File: src/rtl/kbest_path_select.sv
// K-best back end: two-level min-PED tournament over the four survivors,
// followed by a credit-protected output FIFO tagging each decision with a vector index.
`ifndef ERR_WL
`define ERR_WL 16
`endif

module kbest_path_select #(
    parameter int N     = 8,
    parameter int DEPTH = 4,
    parameter int IDX_W = 8
) (
    input  logic                    clk,
    input  logic                    rst,
    input  logic                    in_valid,
    output logic                    in_ready,
    input  logic [4*N*2-1:0]        PATH_in,
    input  logic [4*`ERR_WL-1:0]    PED_in,
    output logic                    out_valid,
    input  logic                    out_ready,
    output logic [N*2-1:0]          SYM_out,
    output logic [`ERR_WL-1:0]      PED_min,
    output logic [IDX_W-1:0]        vec_idx,
    output logic                    sat_flag
);

    localparam int PW = N * 2;
    localparam int EW = `ERR_WL;
    localparam int AW = (DEPTH > 1) ? $clog2(DEPTH) : 1;
    localparam int CW = AW + 1;
    localparam logic [CW:0] DEPTH_C = (CW + 1)'(DEPTH);

    // Strict less-than: on equal PEDs the first (lower-index) candidate keeps the slot.
    function automatic logic second_wins(input logic [EW-1:0] first, input logic [EW-1:0] second);
        return (second < first);
    endfunction

    function automatic logic is_saturated(input logic [EW-1:0] ped);
        return (&ped);
    endfunction

    logic [EW-1:0]    ped_in_s  [4];
    logic [PW-1:0]    path_in_s [4];
    logic             accept_s;
    logic             s1a_sel_s, s1b_sel_s, s2_sel_s;
    logic [PW-1:0]    s1a_path_s, s1b_path_s, s2_path_s;
    logic [EW-1:0]    s1a_ped_s, s1b_ped_s, s2_ped_s;

    logic [IDX_W-1:0] idx_cnt_r;
    logic             s1_valid_r;
    logic [IDX_W-1:0] s1_idx_r;
    logic [PW-1:0]    s1a_path_r, s1b_path_r;
    logic [EW-1:0]    s1a_ped_r, s1b_ped_r;

    logic             s2_valid_r;
    logic [IDX_W-1:0] s2_idx_r;
    logic [PW-1:0]    s2_path_r;
    logic [EW-1:0]    s2_ped_r;
    logic             s2_sat_r;

    logic [PW-1:0]    mem_path_r [DEPTH];
    logic [EW-1:0]    mem_ped_r  [DEPTH];
    logic [IDX_W-1:0] mem_idx_r  [DEPTH];
    logic             mem_sat_r  [DEPTH];
    logic [AW-1:0]    wr_ptr_r, rd_ptr_r;
    logic [CW-1:0]    count_r;
    logic             push_s, pop_s;
    logic [CW:0]      credit_s;

    // Slice the packed survivor bus into per-path views.
    always_comb begin
        for (int k = 0; k < 4; k++) begin
            ped_in_s[k]  = PED_in[k*EW +: EW];
            path_in_s[k] = PATH_in[k*PW +: PW];
        end
    end

    // Credits count every entry that is buffered or still in flight, so the FIFO cannot overflow.
    assign credit_s  = {1'b0, count_r} + {{CW{1'b0}}, s1_valid_r} + {{CW{1'b0}}, s2_valid_r};
    assign in_ready  = (credit_s < DEPTH_C);
    assign accept_s  = in_valid && in_ready;
    assign out_valid = (count_r != {CW{1'b0}});
    assign push_s    = s2_valid_r;
    assign pop_s     = out_valid && out_ready;

    // First tournament level: pair (0,1) and pair (2,3).
    always_comb begin
        s1a_sel_s = second_wins(ped_in_s[0], ped_in_s[1]);
        s1b_sel_s = second_wins(ped_in_s[2], ped_in_s[3]);
        if (s1a_sel_s) begin
            s1a_path_s = path_in_s[1];
            s1a_ped_s  = ped_in_s[1];
        end else begin
            s1a_path_s = path_in_s[0];
            s1a_ped_s  = ped_in_s[0];
        end
        if (s1b_sel_s) begin
            s1b_path_s = path_in_s[3];
            s1b_ped_s  = ped_in_s[3];
        end else begin
            s1b_path_s = path_in_s[2];
            s1b_ped_s  = ped_in_s[2];
        end
    end

    // Final tournament level between the two pair winners.
    always_comb begin
        s2_sel_s = second_wins(s1a_ped_r, s1b_ped_r);
        if (s2_sel_s) begin
            s2_path_s = s1b_path_r;
            s2_ped_s  = s1b_ped_r;
        end else begin
            s2_path_s = s1a_path_r;
            s2_ped_s  = s1a_ped_r;
        end
    end

    // Index counter and the two non-stalling pipeline stages.
    always_ff @(posedge clk or negedge rst) begin
        if (!rst) begin
            idx_cnt_r  <= {IDX_W{1'b0}};
            s1_valid_r <= 1'b0;
            s1_idx_r   <= {IDX_W{1'b0}};
            s1a_path_r <= {PW{1'b0}};
            s1b_path_r <= {PW{1'b0}};
            s1a_ped_r  <= {EW{1'b0}};
            s1b_ped_r  <= {EW{1'b0}};
            s2_valid_r <= 1'b0;
            s2_idx_r   <= {IDX_W{1'b0}};
            s2_path_r  <= {PW{1'b0}};
            s2_ped_r   <= {EW{1'b0}};
            s2_sat_r   <= 1'b0;
        end else begin
            s1_valid_r <= accept_s;
            if (accept_s) begin
                idx_cnt_r  <= idx_cnt_r + IDX_W'(1);
                s1_idx_r   <= idx_cnt_r;
                s1a_path_r <= s1a_path_s;
                s1b_path_r <= s1b_path_s;
                s1a_ped_r  <= s1a_ped_s;
                s1b_ped_r  <= s1b_ped_s;
            end
            s2_valid_r <= s1_valid_r;
            if (s1_valid_r) begin
                s2_idx_r  <= s1_idx_r;
                s2_path_r <= s2_path_s;
                s2_ped_r  <= s2_ped_s;
                s2_sat_r  <= is_saturated(s2_ped_s);
            end
        end
    end

    // Output FIFO storage, pointers and occupancy.
    always_ff @(posedge clk or negedge rst) begin
        if (!rst) begin
            for (int i = 0; i < DEPTH; i++) begin
                mem_path_r[i] <= {PW{1'b0}};
                mem_ped_r[i]  <= {EW{1'b0}};
                mem_idx_r[i]  <= {IDX_W{1'b0}};
                mem_sat_r[i]  <= 1'b0;
            end
            wr_ptr_r <= {AW{1'b0}};
            rd_ptr_r <= {AW{1'b0}};
            count_r  <= {CW{1'b0}};
        end else begin
            if (push_s) begin
                mem_path_r[wr_ptr_r] <= s2_path_r;
                mem_ped_r[wr_ptr_r]  <= s2_ped_r;
                mem_idx_r[wr_ptr_r]  <= s2_idx_r;
                mem_sat_r[wr_ptr_r]  <= s2_sat_r;
                wr_ptr_r             <= wr_ptr_r + AW'(1);
            end
            if (pop_s) begin
                rd_ptr_r <= rd_ptr_r + AW'(1);
            end
            case ({push_s, pop_s})
                2'b10:   count_r <= count_r + CW'(1);
                2'b01:   count_r <= count_r - CW'(1);
                default: count_r <= count_r;
            endcase
        end
    end

    assign SYM_out  = mem_path_r[rd_ptr_r];
    assign PED_min  = mem_ped_r[rd_ptr_r];
    assign vec_idx  = mem_idx_r[rd_ptr_r];
    assign sat_flag = mem_sat_r[rd_ptr_r];

endmodule

File: config.mk
export PLATFORM = ihp-sg13g2
export DESIGN_NAME = kbest_path_select
export DESIGN_NICKNAME = d
export VERILOG_FILES = /design/src/rtl/kbest_path_select.sv
export SDC_FILE = /design/constraint.sdc
export NUM_CORES = 1
export LEC_CHECK = 0
export BUFFER_PORTS_ARGS = -buffer_cell sg13g2_buf_2
export CORE_MARGIN = 30
export CORE_UTILIZATION = 45
export DETAILED_ROUTE_END_ITERATION = 12
export GPL_TIMING_DRIVEN = 1
export PLACE_DENSITY = 0.67
export SLEW_MARGIN = 0
export SYNTH_ARGS = -nofsm -noshare
export SYNTH_HDL_FRONTEND = slang
export SYNTH_SLANG_ARGS = --single-unit
File: constraint.sdc
create_clock -name clk -period 1.5 [get_ports clk]
set_input_delay 0 -clock clk [delete_from_list [all_inputs] [get_ports clk]]
set_output_delay 0 -clock clk [all_outputs]
set_load 0.005 [all_outputs]
==> metrics.cfg, run 1 <==
[route]
drc_errors = 0
antenna_left = 0
wl_mm = 67.6
wl_per_cell_um = 32.4
dr.pass1.iters = 5
viasPerCell = 6.62
drt_iter0_drc = 912
vias = 13800

[floorplan]
io_pins = 175
die_area_mm2 = 0.0998
taps = 0
std_cell_rows = 67
coreArea_mm2 = 0.0647
die_w_um = 316
initial_core_util_pct = 45.5
fp.dieH_um = 316

[pwr]
irDropWorstVdd_mv = 20.7
leakagePower_nw = 2040
power_density_mw_per_mm2 = 958

[cts]
h-tree-depth = 3
path_clk_slew_ns = 0.03
cts_made_buffers = 46
cts_root_buf = buf_8
clkLatencyLatePin_ns = 0.31
cts_tree = done
clock_tree.buffer_depth = 3
numClockSinks = 294

[finish]
synthToLayoutAreaGrowth_pct = 25.0
stdcell_count = 2090
antenna_cells = 0
fillers = 3267
layout-drive-gt1-share_pct = 19.9
nets = 2220

[job]
drv_cap = 0

[place]
dp_slack_ns = -0.237
post-dp-hpwl_mm = 51.7
placedCellCount = 1928
place_congestion = 0.562
port_buffers = 174

[yosys]
synthesis.area_mm2 = 0.0295
syn_inst = 1629
ys_types = 34
synth_top_area_share_pct = 48.9
ys_warn_count = 1
synth_nets = 1761
seq_area_frac_synth_pct = 48.9
avgSynthCellArea_um2 = 18.1
yosys-top-cells-area = dfrbpq_1 (49%), mux2_1 (15%), mux4_1 (5.3%)
yosys.area.top_type = dfrbpq_1
synth_seq_cells = 294

[global_routing]
grt_use_total_pct = 8.60
first_global_vias = 14300
grt_start_max_net_pins = 9
grt_overflow = 0
grt_pass1_wl_mm = 101
antenna_found_initial = 0

[timing]
maxSlewHeadroom_pct = 82.9
min_period_ns = 1.61
hold_violations = 0
setup_slack_ns = -0.107
slew_violations = 0
tightest_slew_ns = 0.429
fmax_ghz = 0.622
setup_violations = 56
period_share_pct = 107
clock_skew_ns = 0.00688
rsz0062_at_grt = true
drv_fanout = 0

[critical_path]
cp-end-kind = flop
reg2reg_depth = 10
worstPathCellList = nor2b_1 -> a21oi_1 -> a221oi_1 -> o21ai_1 -> o21ai_1 -> nand4_1 -> nand4_1 -> buf_2 -> mux2_1 -> mux2_1
worst-path-max-fanout = 8
worstPathRequired_ns = 1.69
max_stage_delay_ns = 0.20
critical_path_class = reg -> reg
worst_setup_path_start_kind = flop
crit_start = s1b_ped_r[1]
rr_startpoint = s1b_ped_r[1]
cpMaxStageDelayCell = mux2_1
crit_arrival_ns = 1.79

[outcome]
status = complete, but fails checks
violations = negative setup slack

[worst_hold_path]
hold_start = in_valid
hp-class = in -> reg
whs_path_depth = 4

[timing repair]
item,in CTS,in global routing
hold endpoints to repair,55,3
pin swaps,10,25
setup endpoints to repair,84,94
cloned,0,0
hold buffers,90,3
setup buffers,4,17
gates resized for setup,35,78
[synth_stat cells (all sizes together)]
| master | n |
|---|---|
| mux2 | 237 |
| nand4 | 7 |
| or4 | 4 |
| a21oi | 101 |
| a221oi | 39 |
| and4 | 31 |
| and3 | 3 |
| nand2 | 93 |
| dfrbpq | 294 |
| xnor2 | 10 |
| nor4 | 10 |
| xor2 | 8 |
| nand2b | 19 |
| nor3 | 122 |
| a22oi | 20 |
| nor2 | 92 |
| o21ai | 72 |
| nand3 | 46 |
| buf | 197 |
| mux4 | 41 |
| nand3b | 3 |
| or2 | 4 |
| and2 | 5 |
| a21o | 6 |
| nor2b | 32 |
| inv | 133 |
[power by group]
group          internal [mW]  switching (mW)  total, mW
combinational           6.96            4.66       11.6
sequential              15.5            1.63       17.1
clock                   4.30            2.25       6.56
[cell families (layout without fill, tap and decap cells)]
group | count (synthesis) | after routing | share of synthesized area [%]
flip-flops | 294 | 294 | 48.9
AND/OR/NAND/NOR | 471 | 471 | 14.3
multiplexers | 278 | 278 | 19.9
AO/OA/AOI/OAI | 238 | 238 | 8.25
buffers and inverters | 330 | 791 | 7.79
XOR/XNOR | 18 | 18 | 0.887
[cell usage in the layout (no fill, tap or decap), types with 39 or more instances in the layout]
master,netlist,routed
buf_2,12,228
buf_8,1,42
buf_1,179,224
nor3_1,121,99
nand3_1,46,46
o21ai_1,72,72
a21oi_1,101,97
nor2_1,92,67
dfrbpq_1,294,288
mux4_1,41,41
inv_1,131,130
nand2_1,93,89
mux2_1,237,237
dlygate4sd3_1,0,92
a221oi_1,39,39
buf_16,2,44
[registers in the layout (all words and copies together) (netlist names), 16 cells and up]
register    flops
s1b_path_r     16
s2_ped_r       16
mem_idx_r      32
mem_path_r     64
mem_ped_r      64
s1b_ped_r      16
s1a_path_r     16
s2_path_r      16
s1a_ped_r      16
[through the flow]
stage          cell area (um2)  hold slack, ns  util, %  power [mW]  setup TNS, ns
3_3_place_gp             32500           0.193     50.2        27.9          -6.43
5_1_grt                  36800         0.00660     56.9        36.9          -6.42
2_1_floorplan            29500          0.0970        -        24.4              0
4_1_cts                  36200        0.000727     56.0        35.2          -1.78
3_5_place_dp             32500           0.189     50.2        28.2         -10.00
6_report                 36800          0.0293     56.9        35.3          -3.46
[path summary, 6_finish.rpt]
| kind | slack [ns] | to |
|---|---|---|
| setup / recovery | -0.11 | s2_path_r[0] |
| hold / removal | 0.03 | s1_valid_r |
| setup reg to reg | -0.11 | s2_path_r[0] |
| hold reg to reg | 0.28 | idx_cnt_r[5] |
| max in group asynchronous | 0.87 | mem_path_r[57] |
| min in group asynchronous | 0.09 | s2_path_r[1] |
[area by class of cell]
type / instances / area (um2) / area share [%]
sequential: 294 / 14400 / 39.2
multi-input combinational: 1005 / 13100 / 35.5
timing repair buffer: 608 / 6550 / 17.8
clock buffer: 49 / 2030 / 5.51
inverter: 133 / 737 / 2.00
clock inverter: 1 / 7.26 / 0.0197
[per-layer routing]
layer	wire [um]	global-route usage [%]	up-vias
Metal5	10	0	-
Metal4	3560	0.331	4
Metal3	30800	14.3	552
Metal2	33300	20.3	6427
Metal1	-	-	6846
[worst max-delay path, delay by kind of cell, from the launching register on]
kind | cells | cell delay (ns)
AND/OR/NAND/NOR | 3 | 0.34
multiplexers | 2 | 0.31
buffers and inverters | 1 | 0.17
flip-flops | 1 | 0.19
AO/OA/AOI/OAI | 4 | 0.48
Note: power is estimated with default switching activity, not from simulation.
==> run 2, diff against run 1 <==
==> constraint.sdc (replaced) <==
create_clock -name clk -period 1.5 [get_ports clk]
set_input_delay 0.3 -clock clk [delete_from_list [all_inputs] [get_ports clk]]
set_output_delay 0.3 -clock clk [all_outputs]
set_load 0.005 [all_outputs]
==> run 2 against run 1 <==
The run still ends with negative setup slack unresolved. Utilization grew 0.46 points. Power grew 2.3%. Clock skew grew 0.0048 ns. Critical path depth grew 2. Clock power is essentially flat. Via count shrank 1.6%. First-iteration DRC count shrank 9.5%. Sequential power is essentially flat. Global-route usage shrank 0.084 points. Design area grew 0.80%. Fmax shrank 5.5%. Critical path type unchanged. Critical endpoint is now s2_ped_r[5].
==> metrics.cfg, run 2 (synthesis gave the netlist of run 1 again) <==
[critical_path]
critical_path_class = reg -> reg
worst-path-max-fanout = 8  ; unchanged
cp-end-kind = flop
crit_arrival_ns = 1.88  ; +0.09 ns
worstPathRequired_ns = 1.68  ; about the same
rr_startpoint = s1b_ped_r[1]
worstPathCellList = nor2b_2 -> a21oi_2 -> a221oi_1 -> o21ai_1 -> o21ai_1 -> nand4_1 -> nand4_1 -> buf_2 -> buf_16 -> buf_16 -> mux2_1 -> mux2_1
cpMaxStageDelayCell = dfrbpq_2
worst_setup_path_start_kind = flop
max_stage_delay_ns = 0.20  ; about the same
path_depth = 12  ; +2
path_buf_inv = 3  ; +2
reg2reg_depth = 12  ; +2
path_delay_family = compound AO/OA/AOI/OAI gates
rrSetupSlack_ns = -0.20  ; -0.09 ns
timing.rr.end = s2_ped_r[5]

[finish]
layout_commonest_cell = dfrbpq_1
synthToLayoutAreaGrowth_pct = 26.0
final_cell_mix = dfrbpq_1 (288), buf_1 (244), buf_2 (240)
biggestRegsByFlops = mem_path_r: 64 flops, mem_ped_r: 64 flops, mem_idx_r: 32 flops
final_cell_area_mm2 = 0.0371  ; +0.80%
layout-drive-gt1-share_pct = 23.8  ; +3.9 points
antenna_cells = 0  ; unchanged
nets = 2201  ; -0.86%

[route]
antenna_left = 0  ; unchanged
viasPerCell = 6.57  ; -0.68%
dr_wl_metal3_mm = 30.5  ; -0.92%
dr.pass1.iters = 4  ; -1
drt-metal2-wl_mm = 34.1  ; +2.5%
drt_iter0_drc = 825  ; -9.5%
wl_mm = 66.5  ; -1.6%
vias = 13600  ; -1.6%
dr_wl_metal4_mm = 1.91  ; -47%
wl_per_cell_um = 32.1  ; -0.71%
drc_errors = 0  ; unchanged

[timing]
finalSetupTns_ns = -9.68  ; -6.22 ns
maxSlewHeadroom_pct = 89.1  ; +6.2 points
tightest_slew_ns = 0.274  ; -0.155 ns
slew_violations = 0  ; unchanged
hold_violations = 0  ; unchanged
period_share_pct = 113  ; +6.3 points
drv_fanout = 0  ; unchanged
rsz0062_at_grt = true
setup_violations = 87  ; +55%
clock_skew_ns = 0.0117  ; +0.00477 ns
fmax_ghz = 0.588  ; -5.5%
setup_slack_ns = -0.200  ; -0.0938 ns
min_period_ns = 1.70  ; +0.0938 ns

[floorplan]
coreArea_mm2 = 0.0647  ; unchanged
fp.dieH_um = 316  ; unchanged
io_pins = 175  ; unchanged
die_w_um = 316  ; unchanged
taps = 0  ; unchanged
initial_core_util_pct = 45.5  ; unchanged
std_cell_rows = 67  ; unchanged
die_area_mm2 = 0.0998  ; unchanged

[outcome]
status = complete, but fails checks
violations = negative setup slack

[worst_hold_path]
whs_path_depth = 3  ; -1
hp-class = in -> reg
min_to = s1b_path_r[15]
hold_start = PATH_in[63]

[job]
drv_cap = 0  ; unchanged

[place]
port_buffers = 174  ; unchanged
place_congestion = 0.563  ; +0.20%
post-dp-hpwl_mm = 53.1  ; +2.9%
post_dp_cell_area_mm2 = 0.0335  ; +3.1%

[cts]
cts_root_buf = buf_8
clock_tree.buffer_depth = 3  ; unchanged
path_clk_slew_ns = 0.03  ; about the same
cts_tree = done
h-tree-depth = 3  ; unchanged
clkLatencyLatePin_ns = 0.31  ; about the same
cts_made_buffers = 46  ; unchanged
numClockSinks = 294  ; unchanged

[global_routing]
grt_start_max_net_pins = 9  ; unchanged
grt_use_total_pct = 8.51  ; -0.084 points
grt_pass1_wl_mm = 100  ; -1.0%
first_global_vias = 14200  ; -0.76%
antenna_found_initial = 0  ; unchanged
grt_overflow = 0  ; unchanged

[pwr]
power_density_mw_per_mm2 = 972  ; +1.5%
leakagePower_nw = 2040  ; -0.12%
irDropWorstVdd_mv = 16.3  ; -21%

-- run 2: cell types whose count changed in the layout (fill, tap and decap cells not counted), moves of 11 or more --
| cell | previous run | this run |
|---|---|---|
| a21oi_1 | 97 | 83 |
| a21oi_2 | 4 | 18 |
| buf_1 | 224 | 244 |
| buf_16 | 44 | 65 |
| buf_2 | 228 | 240 |
| buf_8 | 42 | 63 |
| dlygate4sd3_1 | 92 | 0 |
| nand2_1 | 89 | 72 |
| nand2_2 | 4 | 21 |
| nor3_1 | 99 | 110 |
| nor3_2 | 23 | 12 |
-- run 2: where the power goes --
group | switching (mW) | internal, mW | total, mW
Combinational | 4.85 | 7.56 | 12.4
Clock | 2.25 | 4.30 | 6.56
Sequential | 1.66 | 15.5 | 17.1
Total | 8.76 | 27.3 | 36.1
-- run 2: layout make-up --
class                      instances  area (um2)
inverter                         133         731
multi-input combinational       1005       13200
timing repair buffer             589        6730
clock buffer                      49        2030
fill                            3238       27600
clock inverter                     1        7.26
sequential                       294       14400
-- run 2: worst reg2reg max path, stage delays in order, from the launching register on --
cell	delay [ns]
dfrbpq_2	0.20
nor2b_2	0.12
a21oi_2	0.06
a221oi_1	0.15
o21ai_1	0.14
o21ai_1	0.10
nand4_1	0.14
nand4_1	0.09
buf_2	0.11
buf_16	0.09
buf_16	0.07
mux2_1	0.18
mux2_1	0.12
-- run 2: stage by stage --
step	total power, mW	hold slack, ns	cells	utilization [%]	setup WS [ns]
detailed placement	28.5	0.244	1995	51.8	-0.471
floorplan	24.5	0.192	1629	-	-0.228
finish	36.1	0.185	2071	57.4	-0.200
global placement	28.2	0.245	1995	51.8	-0.388
CTS	35.5	0.165	2058	55.9	-0.167
global route	37.6	0.156	2071	57.4	-0.302
-- run 2: worst max path at each step --
stage | startpoint | end
detailed placement | PED_in[48] | s1b_path_r[13]
global route | s1b_ped_r[1] | s2_ped_r[2]
finish | s1b_ped_r[1] | s2_ped_r[5]
CTS | s1b_ped_r[1] | s2_path_r[12]
global placement | PED_in[48] | s1b_path_r[11]
floorplan | PED_in[48] | s1b_path_r[10]
-- run 2: metal layers --
layer / track usage (%) / share of wire (%)
Metal5: 0 / 0.044
Metal4: 0.193 / 2.9
Metal3: 13.9 / 46
Metal2: 20.6 / 51
-- run 2: timing repair --
item,CTS,global route
hold buffers,0,0
pin swaps,52,96
resized for setup,67,105
setup buffers,14,15
endpoints found under the setup margin,124,129
